--- src/rtl/fwd_hazard_pkg.sv ---
// Shared types and helpers for the forwarding / load-use hazard unit.
package fwd_hazard_pkg;

    localparam logic [4:0] REG_X0 = 5'd0;

    function automatic int sel_width(input int depth);
        return $clog2(depth + 1);
    endfunction

    typedef struct packed {
        logic       valid;
        logic [4:0] rd;
        logic       reg_write;
        logic       is_load;
    } slot_tag_t;

    typedef enum logic {
        RUN   = 1'b0,
        STALL = 1'b1
    } fsm_state_t;

endpackage

--- src/rtl/fwd_hazard_unit_if.sv ---
// Execute-stage bundle between the pipeline and the hazard unit.
// Statistics counters appear only when FWD_HAZARD_STATS_EN is defined.
interface fwd_hazard_unit_if #(
    parameter int XLEN    = 64,
    parameter int NUM_SRC = 2,
    parameter int DEPTH   = 3
);
    localparam int SELW = fwd_hazard_pkg::sel_width(DEPTH);

    logic                      ext_stall;
    logic                      flush;
    logic                      ex_valid;
    logic [4:0]                ex_rd;
    logic                      ex_reg_write;
    logic                      ex_is_load;
    logic [NUM_SRC*5-1:0]      ex_rs;
    logic [NUM_SRC-1:0]        ex_rs_used;
    logic [NUM_SRC*XLEN-1:0]   ex_rs_value;
    logic [DEPTH*XLEN-1:0]     stage_data;
    logic [NUM_SRC*XLEN-1:0]   fwd_value;
    logic [NUM_SRC*SELW-1:0]   fwd_sel;
    logic                      stall;
`ifdef FWD_HAZARD_STATS_EN
    logic [31:0]               fwd_count;
    logic [31:0]               stall_cycles;
    logic [31:0]               stall_events;
`endif

    modport master (
        output ext_stall, flush, ex_valid, ex_rd, ex_reg_write, ex_is_load,
        output ex_rs, ex_rs_used, ex_rs_value, stage_data,
`ifdef FWD_HAZARD_STATS_EN
        input  fwd_count, stall_cycles, stall_events,
`endif
        input  fwd_value, fwd_sel, stall
    );

    modport slave (
        input  ext_stall, flush, ex_valid, ex_rd, ex_reg_write, ex_is_load,
        input  ex_rs, ex_rs_used, ex_rs_value, stage_data,
`ifdef FWD_HAZARD_STATS_EN
        output fwd_count, stall_cycles, stall_events,
`endif
        output fwd_value, fwd_sel, stall
    );

endinterface

--- src/rtl/fwd_src_sel.sv ---
// Per-operand producer selection: youngest matching slot wins, x0 never forwards.
module fwd_src_sel
    import fwd_hazard_pkg::*;
#(
    parameter int XLEN       = 64,
    parameter int DEPTH      = 3,
    parameter int LOAD_READY = 2,
    parameter int SELW       = sel_width(DEPTH)
) (
    input  slot_tag_t [DEPTH-1:0] i_slots,
    input  logic                  i_ex_valid,
    input  logic [4:0]            i_rs,
    input  logic                  i_used,
    input  logic [XLEN-1:0]       i_rf_value,
    input  logic [DEPTH*XLEN-1:0] i_stage_data,
    output logic [SELW-1:0]       o_sel,
    output logic [XLEN-1:0]       o_value,
    output logic                  o_hazard
);

    // Walk oldest to youngest so the lowest matching slot overrides.
    always_comb begin
        o_sel    = '0;
        o_value  = i_rf_value;
        o_hazard = 1'b0;
        for (int k = DEPTH; k >= 1; k--) begin
            if (i_slots[k-1].valid && i_slots[k-1].reg_write &&
                (i_slots[k-1].rd == i_rs) && (i_rs != REG_X0) &&
                i_used && i_ex_valid) begin
                o_sel    = SELW'(k);
                o_value  = i_stage_data[(k-1)*XLEN +: XLEN];
                o_hazard = i_slots[k-1].is_load && (k < LOAD_READY);
            end
        end
    end

endmodule

--- src/rtl/fwd_hazard_unit.sv ---
// Forwarding and load-use hazard unit: slot shadow pipeline, stall FSM, operand muxes.
// Optional counters enabled by defining FWD_HAZARD_STATS_EN.
module fwd_hazard_unit
    import fwd_hazard_pkg::*;
#(
    parameter int XLEN       = 64,
    parameter int NUM_SRC    = 2,
    parameter int DEPTH      = 3,
    parameter int LOAD_READY = 2
) (
    input logic               clk,
    input logic               reset,
    fwd_hazard_unit_if.slave  bus
);

    localparam int SELW = sel_width(DEPTH);

    slot_tag_t [DEPTH-1:0]              r_slots;
    fsm_state_t                         r_state;
    fsm_state_t                         w_state_next;
    logic [NUM_SRC-1:0][SELW-1:0]       w_sel;
    logic [NUM_SRC-1:0][XLEN-1:0]       w_value;
    logic [NUM_SRC-1:0]                 w_hazard;
    logic                               w_stall;
    logic                               w_advance;
    slot_tag_t                          w_new_slot;

    for (genvar i = 0; i < NUM_SRC; i++) begin : g_src
        fwd_src_sel #(
            .XLEN       (XLEN),
            .DEPTH      (DEPTH),
            .LOAD_READY (LOAD_READY),
            .SELW       (SELW)
        ) u_sel (
            .i_slots      (r_slots),
            .i_ex_valid   (bus.ex_valid),
            .i_rs         (bus.ex_rs[5*i +: 5]),
            .i_used       (bus.ex_rs_used[i]),
            .i_rf_value   (bus.ex_rs_value[i*XLEN +: XLEN]),
            .i_stage_data (bus.stage_data),
            .o_sel        (w_sel[i]),
            .o_value      (w_value[i]),
            .o_hazard     (w_hazard[i])
        );
    end

    assign w_advance     = ~bus.ext_stall;
    assign w_stall       = (|w_hazard) & ~bus.flush;
    assign bus.stall     = w_stall;
    assign bus.fwd_sel   = w_sel;
    assign bus.fwd_value = w_value;

    // A stalled or flushed EX instruction enters slot 1 as a bubble.
    assign w_new_slot = '{valid:     bus.ex_valid & ~bus.flush & ~w_stall,
                          rd:        bus.ex_rd,
                          reg_write: bus.ex_reg_write,
                          is_load:   bus.ex_is_load};

    always_ff @(posedge clk) begin
        if (reset) begin
            r_slots <= '0;
        end else if (w_advance) begin
            for (int k = DEPTH - 1; k >= 1; k--) begin
                r_slots[k] <= r_slots[k-1];
            end
            r_slots[0] <= w_new_slot;
        end
    end

    always_ff @(posedge clk) begin
        if (reset) begin
            r_state <= RUN;
        end else begin
            r_state <= w_state_next;
        end
    end

    always_comb begin
        w_state_next = r_state;
        if (bus.flush) begin
            w_state_next = RUN;
        end else if (w_advance) begin
            w_state_next = w_stall ? STALL : RUN;
        end
    end

`ifdef FWD_HAZARD_STATS_EN
    logic        w_stall_start;
    logic [31:0] r_fwd_count;
    logic [31:0] r_stall_cycles;
    logic [31:0] r_stall_events;

    assign w_stall_start = (r_state == RUN) && w_stall && w_advance;

    // Saturating counters; they never wrap back to zero.
    always_ff @(posedge clk) begin
        if (reset) begin
            r_fwd_count    <= '0;
            r_stall_cycles <= '0;
            r_stall_events <= '0;
        end else begin
            if (w_advance && (|w_sel) && (r_fwd_count != '1))
                r_fwd_count <= r_fwd_count + 32'd1;
            if (w_stall && w_advance && (r_stall_cycles != '1))
                r_stall_cycles <= r_stall_cycles + 32'd1;
            if (w_stall_start && (r_stall_events != '1))
                r_stall_events <= r_stall_events + 32'd1;
        end
    end

    assign bus.fwd_count    = r_fwd_count;
    assign bus.stall_cycles = r_stall_cycles;
    assign bus.stall_events = r_stall_events;
`endif

endmodule

--- src/flat_wrapper.sv ---
// flat-port wrapper written by rule: the top's interface ports become plain ports
module fwd_hazard_unit_flat import fwd_hazard_pkg::*;
#(
    parameter int XLEN       = 64,
    parameter int NUM_SRC    = 2,
    parameter int DEPTH      = 3,
    parameter int LOAD_READY = 2
)
  (clk, reset, bus_ext_stall, bus_flush, bus_ex_valid, bus_ex_rd, bus_ex_reg_write, bus_ex_is_load, bus_ex_rs, bus_ex_rs_used, bus_ex_rs_value, bus_stage_data, bus_fwd_value, bus_fwd_sel, bus_stall);
  fwd_hazard_unit_if #(.XLEN(XLEN), .NUM_SRC(NUM_SRC), .DEPTH(DEPTH)) bus_i ();
  input logic clk;
  input logic reset;
  input wire logic [$bits(bus_i.ext_stall)-1:0] bus_ext_stall;
  input wire logic [$bits(bus_i.flush)-1:0] bus_flush;
  input wire logic [$bits(bus_i.ex_valid)-1:0] bus_ex_valid;
  input wire logic [$bits(bus_i.ex_rd)-1:0] bus_ex_rd;
  input wire logic [$bits(bus_i.ex_reg_write)-1:0] bus_ex_reg_write;
  input wire logic [$bits(bus_i.ex_is_load)-1:0] bus_ex_is_load;
  input wire logic [$bits(bus_i.ex_rs)-1:0] bus_ex_rs;
  input wire logic [$bits(bus_i.ex_rs_used)-1:0] bus_ex_rs_used;
  input wire logic [$bits(bus_i.ex_rs_value)-1:0] bus_ex_rs_value;
  input wire logic [$bits(bus_i.stage_data)-1:0] bus_stage_data;
  output wire logic [$bits(bus_i.fwd_value)-1:0] bus_fwd_value;
  output wire logic [$bits(bus_i.fwd_sel)-1:0] bus_fwd_sel;
  output wire logic [$bits(bus_i.stall)-1:0] bus_stall;
  assign bus_i.ext_stall = bus_ext_stall;
  assign bus_i.flush = bus_flush;
  assign bus_i.ex_valid = bus_ex_valid;
  assign bus_i.ex_rd = bus_ex_rd;
  assign bus_i.ex_reg_write = bus_ex_reg_write;
  assign bus_i.ex_is_load = bus_ex_is_load;
  assign bus_i.ex_rs = bus_ex_rs;
  assign bus_i.ex_rs_used = bus_ex_rs_used;
  assign bus_i.ex_rs_value = bus_ex_rs_value;
  assign bus_i.stage_data = bus_stage_data;
  assign bus_fwd_value = bus_i.fwd_value;
  assign bus_fwd_sel = bus_i.fwd_sel;
  assign bus_stall = bus_i.stall;
  fwd_hazard_unit #(.XLEN(XLEN), .NUM_SRC(NUM_SRC), .DEPTH(DEPTH), .LOAD_READY(LOAD_READY)) u_core (.clk(clk), .reset(reset), .bus(bus_i));
endmodule
--- config.mk ---
export PLATFORM = asap7
export DESIGN_NAME = fwd_hazard_unit_flat
export DESIGN_NICKNAME = d
export VERILOG_FILES = /design/src/rtl/fwd_hazard_pkg.sv /design/src/rtl/fwd_hazard_unit_if.sv /design/src/rtl/fwd_src_sel.sv /design/src/rtl/fwd_hazard_unit.sv /design/src/flat_wrapper.sv
export SDC_FILE = /design/constraint.sdc
export NUM_CORES = 1
export LEC_CHECK = 0
export BUFFER_PORTS_ARGS = -buffer_cell BUFx3_ASAP7_75t_R
export CAP_MARGIN = 10
export CORE_ASPECT_RATIO = 1.75
export CORE_MARGIN = 1
export CORE_UTILIZATION = 35
export CORNER = WC
export DETAILED_ROUTE_END_ITERATION = 10
export GPL_ROUTABILITY_DRIVEN = 0
export HOLD_SLACK_MARGIN = 10.0
export PLACE_DENSITY = 0.79
export SYNTH_ARGS = -nofsm -noshare
export SYNTH_HDL_FRONTEND = slang
export SYNTH_SLANG_ARGS = --single-unit
export TNS_END_PERCENT = 30
--- constraint.sdc ---
# times in ps, capacitances in fF
create_clock -name clk -period 782 [get_ports clk]
set_input_delay 156.4 -clock clk [delete_from_list [all_inputs] [get_ports clk]]
set_output_delay 156.4 -clock clk [all_outputs]
set_load 5 [all_outputs]
---- Word-level counts from Yosys, hierarchy flattened ----
Index checks and enable logic that the tools add are counted.
cells by class
  mux-type cells .......................... 14
  bitwise gates (word level) .............. 5
  reduce and logical (&&, ||, !) cells .... 30
  equality and inequality tests ........... 6
operators by type and width
  kind                 number
  64-bit 2-to-1 mux    6
  5-bit equality test  6
  1-bit logical AND    27
  2-bit 2-to-1 mux     6
  5-bit nonzero test   2
  1-bit bitwise AND    3
  1-bit 2-to-1 mux     2
  1-bit NOT            2
  2-bit OR reduction   1
word-level totals
  bits in registers ....................... 22
  logic and storage cells ................. 65
  output and inout port bits .............. 133
  input bits .............................. 344

---- Depth between registers and ports, before layout ----
Gate-level depths: netlist of the first run.
  word-level depth ........................ 10
  gate-level depth with buffers ........... 7
  gate-level depth less buffers ........... 5

---- By module ----
A second synthesis of the first run with hierarchy kept.
unflattened totals
  cells, all modules ...................... 953
  area total of the unflattened synthesis .. 106.113 um^2
modules (own cells, without submodules)
  module           times used  area an instance (um^2)  seq. area each (um^2)  cells each
  fwd_src_sel      2           45.256                   0.000                  411
  fwd_hazard_unit  1           15.601                   6.998                  131

---- Worst setup path after synthesis of the first run ----
No wires, ideal clock.
  path kind ............................... input -> output
  start ................................... input bus_ex_rs[5]
  end ..................................... output bus_fwd_value[119]
  cell stages on the path ................. 7
  arrival ................................. 513.6 ps
  buffers on the path ..................... 2
  required time ........................... 625.6 ps
  setup slack ............................. 112.0 ps
  cell sequence ........................... XNOR2x1 > OR4x1 > OR5x2 > BUFx12f > BUFx12f > OR3x1 > OA221x2
between the ends
  cells in the longest elaborated chain, start to end .. 8
  elaborated cells between the ends (all ways) .. 19
  classes of those cells .................. eq/ne (3); mux (3); reduce/logical (13)
RTL lines
  element                          RTL line            source
  start, declared                  flat_wrapper.sv:19  input wire logic [$bits(bus_i.ex_rs)-1:0] bus_ex_rs;
  5-bit equality test              fwd_src_sel.sv:28   (i_slots[k-1].rd == i_rs) && (i_rs != REG_X0) &&
  1-bit logical AND                fwd_src_sel.sv:27   if (i_slots[k-1].valid && i_slots[k-1].reg_write &&
  1-bit logical AND (2 in series)  fwd_src_sel.sv:28
  1-bit logical AND                fwd_src_sel.sv:29   i_used && i_ex_valid) begin
  64-bit 2-to-1 mux (2 in series)  fwd_src_sel.sv:27
  64-bit 2-to-1 mux *              fwd_src_sel.sv:27
  end, declared                    flat_wrapper.sv:23  output wire logic [$bits(bus_i.fwd_value)-1:0] bus_fwd_value;
Mark *: on every way between the ends. The rest lies on a longest branch, timed or not.

---- Worst setup path after layout of the first run ----
  start ................................... register u_core.r_slots[10] in the netlist's numbering
  end ..................................... output bus_fwd_value[71]
between the ends
  cells in the longest elaborated chain, start to end .. 7
RTL lines
  element                          RTL line               source
  start, declared                  fwd_hazard_unit.sv:18  slot_tag_t [DEPTH-1:0] r_slots;
  start signal, assigned by index  fwd_hazard_unit.sv:64  r_slots[k] <= r_slots[k-1];
  5-bit equality test              fwd_src_sel.sv:28
  1-bit logical AND                fwd_src_sel.sv:27
  1-bit logical AND (2 in series)  fwd_src_sel.sv:28
  1-bit logical AND                fwd_src_sel.sv:29
  64-bit 2-to-1 mux (2 in series)  fwd_src_sel.sv:27
Every way passes these cells.

==> reports/qor.yml, run 1 <==
power_and_ir_drop:
  seqPwrFrac: 0.199
  switching_share: 0.357
  p_leak_nw: 1690
  pwr_density_cell_mw_per_mm2: 1140
  p_clk_frac: 0.129
  p_int_w: 0.0000971
  peakVddDrop_mv: 0.646
  switching_power_w: 0.0000547
  power_frac_comb: 0.672
place:
  pre_cts_ws_ps: 25.5
  io_buffers: 476
  dpl.cell_count: 1340
  post-dp-hpwl_um: 3250
synthesis:
  synth_fp_nets: 1137
  ys_types: 24
  yosysSeqAreaShare: 0.0680
  synth_area_sq_um: 94.3
  yosysTopAreaCell: "OA221x2"
  syn_avg_cell_area_sq_um: 0.119
  synth_top_area_share: 0.316
  ys_ff_latch: 22
  synth_cells: 793
  yosysWarnings: 1
  synthTopCellsByArea: "OA221x2 (32%), AO21x1 (12%), AND3x1 (12%)"
worst_hold_path:
  hp-start: "u_core.r_slots[7]$_SDFFE_PP0N_"
  hold_depth: 2
  holdPathEnd: "u_core.r_slots[7]$_SDFFE_PP0N_"
  hold_class: "register to register"
setup_path:
  critPathCaptureType: "output pin"
  required_ps: 626
  cp_slowest_cell: "DFFHQNx1"
  cpPeakStageDelay_ps: 110
  cp_data_arrival_time_ps: 617
  crit_fanout: 46
  cp.depth: 7
  cp_top_family: "simple AND/OR/NAND/NOR gates"
  worstReg2RegStart: "u_core.r_slots[4]$_SDFFE_PP0N_"
  crit_buf_inv: 2
  r2r.worst_path.cells: 7
  start_kind: "register"
  path_class: "register to output pin"
  regToRegEndpoint: "u_core.r_slots[7]$_SDFFE_PP0N_"
  worstPathCellList: "XNOR2x1 -> OR4x1 -> OR5x2 -> BUFx6f -> OR3x1 -> OA221x2 -> BUFx3"
  ff2ff_setup_slack_ps: 310
die:
  fp.coreArea_sq_um: 267
  num_rows: 80
  dieArea_sq_um: 342
  ios: 477
  dieWidth_um: 14.4
  die_h_um: 23.7
  start_util: 0.353
cells_and_area:
  diodes: 0
  largest_reg_flops: 22
  n_fill_cell: 1397
  final_cells: 1347
  layout_common_cells: "BUFx3 (484), AO21x1 (131), OR3x1 (129), AND3x1 (129), OA221x2 (128)"
  fin_nets: 1532
  final_util: 0.505
  final_common_cell: "BUFx3"
  multi_input_area_sq_um: 76.8
  top_register: "u_core.r_slots"
  synthToLayoutAreaGrowth_pct: 43.1
  top_regs: "u_core.r_slots x22"
  layout.area.seq_sq_um: 6.42
  drive_gt1_frac: 0.590
timing:
  slew_viol_final: 0
  setup_viol: 0
  worst_pin_slew_ps: 268
  skew_ps: 2.48
  clock.fmax_mhz: 1290
  setup_tns_ps: 0
  setup_ws_ps: 8.78
  grt_setup_unrepaired: "no"
  min_period_ps: 773
  hold_viol: 0
  period_share: 0.989
  relSlewSlack: 0.163
global_route:
  grt_pass1_wl_um: 5940
  overflow: 0
  track_usage: 0.137
  grt_max_degree: 51
  grt_pass1_vias: 10200
clock_network:
  cts_tree: "done"
  cts.sinks: 22
  holdBufCountCts: 0
  cts_max_path_buffers: 2
  numCtsBuffers: 3
  cts_root_buffer: "BUFx8"
  h-tree-depth: 1
  insertion_delay_ps: 66
  clkTransAtPathRegs_ps: 25
route:
  avgViaCountPerCell: 8.24
  drt_iter0_markers: 273
  first_pass_iters: 4
  wl_m2_um: 1220
  avgRoutedWirePerCell_um: 3.09
  wirelength_um: 4160
  drcViolationCount: 0
  wl_m3_um: 1940
  m4_length_um: 604
  postRouteAntennaNets: 0
  vias: 11100
run_status:
  status: "complete, no violations"
run:
  maxCapViolCount: 0
cells by family after synthesis:
logic type	count (synthesis)	synth area share
simple gates	311	0.294
compound gates	284	0.469
flops	22	0.0680
buf+inv	146	0.118
xor+xnor	30	0.0518
cells in the mapped netlist (all sizes together):
master	n
AND2	4
AND3	129
AND4	10
AND5	2
AO21	131
AO32	1
AOI21	2
BUF	124
DFFHQN	22
INV	22
NAND2	28
NOR2	2
OA211	22
OA221	128
OR3	129
OR4	3
OR5	4
XNOR2	10
XOR2	20
worst reg2reg max path, stage by stage, from the launching register on:
cell and delay, ps:
DFFHQNx1 108, XOR2x2 68, AND5x1 68, NAND2x1 30, BUFx2 42, BUFx5 55, AO21x1 51, AO32x1 45
through the flow:
stage | power [W] | hold slack (ps) | area, sq um
after floorplan | 0.0000827 | 134 | 94.3
after global placement | 0.000133 | 110 | 134
after detailed placement | 0.000134 | 112 | 134
after CTS | 0.000153 | 112 | 135
after global routing | 0.000157 | 120 | 135
final | 0.000154 | 113 | 135
power by group through the flow:
stage	logic, W	registers (W)	clock network (W)
6_report	0.000103	0.0000305	0.0000198
5_1_grt	0.000106	0.0000307	0.0000205
4_1_cts	0.000103	0.0000306	0.0000200
3_5_place_dp	0.000102	0.0000315	0
3_3_place_gp	0.000102	0.0000314	0
2_1_floorplan	0.0000518	0.0000309	0
cell type report:
cell class,count,area share
clock buffers,3,0.00389
clock inverters,1,0.000540
well taps,160,0.0346
flip-flops and latches,22,0.0475
repair buffers,514,0.337
multi-input cells,625,0.569
inverters,22,0.00713
layer usage:
layer  vias up  global-route usage
M4         314              0.0542
M2        5706               0.267
M7           -                   0
M3        1201               0.280
M5           2              0.0696
M6           2                   0
M1        3880                   -
worst max path at each step:
stage | startpoint | endpoint | slack (ps)
global placement | bus_ex_rs[5] | bus_fwd_value[125] | 29
global route | u_core.r_slots[10]$_SDFFE_PP0N_ | bus_fwd_value[118] | 2
CTS | u_core.r_slots[10]$_SDFFE_PP0N_ | bus_fwd_value[124] | 14
finish | u_core.r_slots[10]$_SDFFE_PP0N_ | bus_fwd_value[71] | 9
floorplan | bus_ex_rs[5] | bus_fwd_value[119] | 112
detailed placement | bus_ex_rs[5] | bus_fwd_value[124] | 25
timing repair:
action,CTS,global route
setup buffers,0,3
setup endpoints to repair,0,5
resized for setup,0,0
Note: power is estimated with default switching activity, not from simulation.
==> run 2: changes to the inputs <==
==> constraint.sdc (replaced) <==
# times in ps, capacitances in fF
create_clock -name clk -period 931 [get_ports clk]
set_input_delay 186.2 -clock clk [delete_from_list [all_inputs] [get_ports clk]]
set_output_delay 186.2 -clock clk [all_outputs]
set_load 5 [all_outputs]
==> run 2 against run 1 <==
Core utilization is 0.46 points lower. Critical path type is now primary input to output pin. Via count is 1.2% lower. Sequential share of layout area hardly changed. Sequential power is 16% lower.
==> reports/qor.yml, run 2 (same netlist as run 1, synthesis figures left out) <==
setup_path:
  start_kind: "primary input"
  required_ps: 745  # +119 ps
  critPathCaptureType: "output pin"
  path_class: "primary input to output pin"
  crit_fanout: 66  # +43%
  cp_data_arrival_time_ps: 668  # +52 ps
run:
  maxCapViolCount: 0  # unchanged
clock_network:
  insertion_delay_ps: 66  # about the same
  cts_post_setup_buffers_inserted: 0  # unchanged
  cts_tree: "done"
  cts.sinks: 22  # unchanged
  cts_max_path_buffers: 2  # unchanged
  cts_resized: 0  # unchanged
  holdBufCountCts: 0  # unchanged
  clkTransAtPathRegs_ps: 26  # about the same
  numCtsBuffers: 3  # unchanged
  cts_root_buffer: "BUFx8"
  h-tree-depth: 1  # unchanged
global_route:
  grt_max_degree: 67  # +31%
  track_usage: 0.138  # +0.000586
  grt_pass1_wl_um: 5930  # -0.17%
  grt_pass1_vias: 10300  # +1.1%
  overflow: 0  # unchanged
timing:
  period_share: 0.918
  hold_viol: 0  # unchanged
  slew_viol_final: 0  # unchanged
  relSlewSlack: 0.177  # +0.0139
  skew_ps: 2.50  # +0.0235 ps
  min_period_ps: 855
  worst_pin_slew_ps: 263  # -4.44 ps
  setup_viol: 0  # unchanged
  setup_tns_ps: 0  # unchanged
  clock.fmax_mhz: 1170
  fin_hold_ws_ps: 113  # +0.534 ps
  grt_setup_unrepaired: "no"
route:
  vias: 11000  # -1.2%
  drt_iter0_markers: 312  # +14%
  avgViaCountPerCell: 8.21  # -0.43%
  wirelength_um: 4160  # -0.12%
  avgRoutedWirePerCell_um: 3.11  # +0.63%
  first_pass_iters: 4  # unchanged
  drcViolationCount: 0  # unchanged
  postRouteAntennaNets: 0  # unchanged
cells_and_area:
  top_register: "u_core.r_slots"
  layout_common_cells: "BUFx3 (485), AO21x1 (131), OR3x1 (129), AND3x1 (129), OA221x2 (128)"
  largest_reg_flops: 22  # unchanged
  diodes: 0  # unchanged
  fin_nets: 1522  # -0.65%
  synthToLayoutAreaGrowth_pct: 41.8
  drive_gt1_frac: 0.586  # -0.00349
  top_regs: "u_core.r_slots x22"
  final_common_cell: "BUFx3"
die:
  ios: 477  # unchanged
  die_h_um: 23.7  # unchanged
  start_util: 0.353  # unchanged
  dieArea_sq_um: 342  # unchanged
  num_rows: 80  # unchanged
  fp.coreArea_sq_um: 267  # unchanged
  dieWidth_um: 14.4  # unchanged
place:
  io_buffers: 476  # unchanged
  post-dp-hpwl_um: 3210  # -1.2%
power_and_ir_drop:
  p_leak_nw: 1650  # -2.4%
  peakVddDrop_mv: 0.535  # -17%
  pwr_density_cell_mw_per_mm2: 965  # -15%
run_status:
  status: "complete, no violations"
worst_hold_path:
  hold_class: "register to register"
run 2: cell types whose count changed in the layout (fill, tap and decap cells not counted):
cell    before  now
BUFx2       15   11
BUFx3      484  485
BUFx6f      12    5
run 2: report_power, final:
group	leakage (nW)	internal, W	switching (W)	total (W)
combinational	1580	0.0000488	0.0000363	0.0000867
clock	11.0	0.00000896	0.00000777	0.0000167
sequential	61.6	0.0000236	0.00000207	0.0000257
run 2: worst paths after layout:
kind                             startpoint                        endpoint  slack, ps  cells past startpoint
max reg2reg  u_core.r_slots[4]$_SDFFE_PP0N_  u_core.r_slots[7]$_SDFFE_PP0N_        439                      6
max                            bus_ex_rs[7]              bus_fwd_value[107]         76                      8
min          u_core.r_slots[7]$_SDFFE_PP0N_  u_core.r_slots[7]$_SDFFE_PP0N_        113                      2
min reg2reg  u_core.r_slots[7]$_SDFFE_PP0N_  u_core.r_slots[7]$_SDFFE_PP0N_        113                      2
run 2: critical path, stage by stage:
cell	delay (ps)
BUFx3	30
XNOR2x1	35
OR4x1	58
OR5x2	95
BUFx5	90
OR3x1	69
OA221x2	42
BUFx3	39
run 2: layer usage:
| layer | global-route usage | share of wire | wire length, um | vias up |
|---|---|---|---|---|
| M1 | - | - | - | 3861 |
| M2 | 0.266 | 0.29 | 1200 | 5589 |
| M3 | 0.278 | 0.46 | 1910 | 1199 |
| M4 | 0.0560 | 0.15 | 631 | 322 |
| M5 | 0.0746 | 0.10 | 416 | 2 |
| M6 | 0 | 0 | 0 | 2 |
| M7 | 0 | 0 | 0 | - |
run 2: per-stage QoR:
stage / util / instance area [sq um] / power (W) / cells / worst slack, ps
6_report: 0.501 / 134 / 0.000129 / 1337 / 76.4
5_1_grt: 0.501 / 134 / 0.000132 / 1337 / 72.3
4_1_cts: 0.501 / 134 / 0.000129 / 1337 / 91.7
3_5_place_dp: 0.499 / 133 / 0.000113 / 1333 / 93.8
3_3_place_gp: 0.499 / 133 / 0.000112 / 1333 / 98.0
2_1_floorplan: - / 94.3 / 0.0000697 / 793 / 201
run 2: final cells by class:
class,count,area [sq um]
Fill cell,1363,133
Multi-Input combinational cell,625,76.8
Timing Repair Buffer,504,44.3
Sequential cell,22,6.42
Tap cell,160,4.67
Inverter,22,0.962
Clock buffer,3,0.525
Clock inverter,1,0.0729
==> run 3: changes to the inputs <==
--- a/config.mk
+++ b/config.mk
@@ -14,8 +14,9 @@
 export DETAILED_ROUTE_END_ITERATION = 10
 export GPL_ROUTABILITY_DRIVEN = 0
 export HOLD_SLACK_MARGIN = 10.0
+export MAX_ROUTING_LAYER = M5
 export PLACE_DENSITY = 0.79
 export SYNTH_ARGS = -nofsm -noshare
 export SYNTH_HDL_FRONTEND = slang
 export SYNTH_SLANG_ARGS = --single-unit
-export TNS_END_PERCENT = 30
+export TNS_END_PERCENT = 10
==> run 3 against run 2 <==
Via count fell by 0.42%. Non-clock buffer count fell by 1. Sequential cell count did not move. Fmax rose by 0.34%. Design area fell by 0.11%. Sequential share of layout area barely moved. Combinational power barely moved. Cell count barely moved. Critical path depth did not move.
==> reports/qor.yml, run 3 (same netlist as run 1, synthesis figures left out) <==
die:
  fp.coreArea_sq_um: 267  # unchanged
  dieWidth_um: 14.4  # unchanged
  die_h_um: 23.7  # unchanged
  start_util: 0.353  # unchanged
  ios: 477  # unchanged
  num_rows: 80  # unchanged
  dieArea_sq_um: 342  # unchanged
cells_and_area:
  n_fill_cell: 1369  # +0.44%
  final_common_cell: "BUFx3"
  top_register: "u_core.r_slots"
  final_util: 0.500  # -0.000546
  layout_common_cells: "BUFx3 (482), AO21x1 (131), OR3x1 (129), AND3x1 (129), OA221x2 (128)"
  top_regs: "u_core.r_slots x22"
  fin_nets: 1521  # -0.066%
  largest_reg_flops: 22  # unchanged
  diodes: 0  # unchanged
  final_cells: 1336  # -0.075%
  drive_gt1_frac: 0.586  # about the same
  synthToLayoutAreaGrowth_pct: 41.6
timing:
  period_share: 0.915  # -0.00309
  setup_tns_ps: 0  # unchanged
  slew_viol_final: 0  # unchanged
  setup_viol: 0  # unchanged
  skew_ps: 2.63  # +0.131 ps
  grt_setup_unrepaired: "no"
  clock.fmax_mhz: 1170  # +0.34%
  hold_viol: 0  # unchanged
  relSlewSlack: 0.223  # +0.0463
  min_period_ps: 852  # -2.88 ps
  worst_pin_slew_ps: 249  # -14.8 ps
power_and_ir_drop:
  peakVddDrop_mv: 0.482  # -9.8%
  pwr_density_cell_mw_per_mm2: 967  # +0.15%
  p_leak_nw: 1640  # -0.41%
setup_path:
  cp-startpoint: "bus_ex_rs[6]"
  cp_data_arrival_time_ps: 666  # -3 ps
  required_ps: 745  # about the same
  crit_fanout: 66  # unchanged
  worstReg2RegStart: "u_core.r_slots[4]$_SDFFE_PP0N_"
  r2r.worst_path.cells: 6  # unchanged
  critPathCaptureType: "output pin"
  start_kind: "primary input"
  path_class: "primary input to output pin"
worst_hold_path:
  hold_class: "register to register"
  hold_depth: 2  # unchanged
  hp-start: "u_core.r_slots[7]$_SDFFE_PP0N_"
route:
  avgRoutedWirePerCell_um: 3.12  # +0.17%
  wl_m3_um: 1910  # -0.16%
  m4_length_um: 609  # -3.5%
  first_pass_iters: 4  # unchanged
  wl_m2_um: 1230  # +2.3%
  postRouteAntennaNets: 0  # unchanged
  wirelength_um: 4160  # about the same
  avgViaCountPerCell: 8.18  # -0.34%
  drcViolationCount: 0  # unchanged
  vias: 10900  # -0.42%
  drt_iter0_markers: 338  # +8.3%
place:
  post-dp-hpwl_um: 3220  # +0.18%
  dpl.cell_count: 1332  # -0.075%
  io_buffers: 476  # unchanged
clock_network:
  insertion_delay_ps: 66  # about the same
  cts_max_path_buffers: 2  # unchanged
  cts_root_buffer: "BUFx8"
  holdBufCountCts: 0  # unchanged
  clkTransAtPathRegs_ps: 26  # about the same
  cts_post_setup_buffers_inserted: 0  # unchanged
  numCtsBuffers: 3  # unchanged
  cts.sinks: 22  # unchanged
  cts_tree: "done"
  cts_resized: 0  # unchanged
  h-tree-depth: 1  # unchanged
run_status:
  status: "complete, no violations"
global_route:
  grt_max_degree: 67  # unchanged
  grt_pass1_vias: 10100  # -2.2%
  grt_pass1_wl_um: 5900  # -0.66%
  track_usage: 0.179  # +0.0407
  overflow: 0  # unchanged
run:
  maxCapViolCount: 0  # unchanged
==> run 3: cell types whose count changed in the layout (fill, tap and decap cells not counted) <==
cell / previous run / this run
BUFx3: 485 / 482
BUFx5: 3 / 4
BUFx6f: 5 / 4
BUFx2: 11 / 13
==> run 3: final timing paths <==
path | end | slack (ps)
worst max-delay path | bus_fwd_value[69] | 79
worst min-delay path | u_core.r_slots[7]$_SDFFE_PP0N_ | 114
worst max register to register | u_core.r_slots[7]$_SDFFE_PP0N_ | 422
worst min register to register | u_core.r_slots[7]$_SDFFE_PP0N_ | 114
==> run 3: worst max-delay path, cell delays in order <==
cell     delay [ps]
BUFx3            29
XNOR2x1          31
OR4x1            60
OR5x2            95
BUFx5            86
OR3x1            70
OA221x2          42
BUFx3            39
==> run 3: report_power, final <==
group / switching, W / leakage (nW) / internal, W
clock network: 0.00000793 / 11.0 / 0.00000896
registers: 0.00000210 / 61.6 / 0.0000236
logic: 0.0000362 / 1570 / 0.0000488
total: 0.0000463 / 1640 / 0.0000813
==> run 3: stage by stage <==
step	worst slack (ps)	hold slack, ps	total power, W	cell area [sq um]
final	79.3	114	0.000129	134
after CTS	91.3	114	0.000129	134
after global placement	97.3	110	0.000112	133
after global routing	76.9	121	0.000132	134
after detailed placement	91.1	113	0.000113	133
after floorplan	201	134	0.0000697	94.3
==> run 3: per-layer routing <==
metal,GRT usage,part of all wire,vias up
M4,0.0508,0.15,327
M3,0.272,0.46,1193
M7,-,0,-
M1,-,-,3858
M6,-,0,0
M2,0.273,0.30,5551
M5,0.0748,0.10,0
==> run 3: cell type report <==
| cell class | count | area, sq um | share of cell area |
|---|---|---|---|
| sequential | 22 | 6.42 | 0.0480 |
| clock inverter | 1 | 0.0729 | 0.000546 |
| clock buffer | 3 | 0.525 | 0.00393 |
| inverter | 22 | 0.962 | 0.00720 |
| tap | 160 | 4.67 | 0.0349 |
| timing repair buffer | 503 | 44.2 | 0.330 |
| multi-input combinational | 625 | 76.8 | 0.575 |
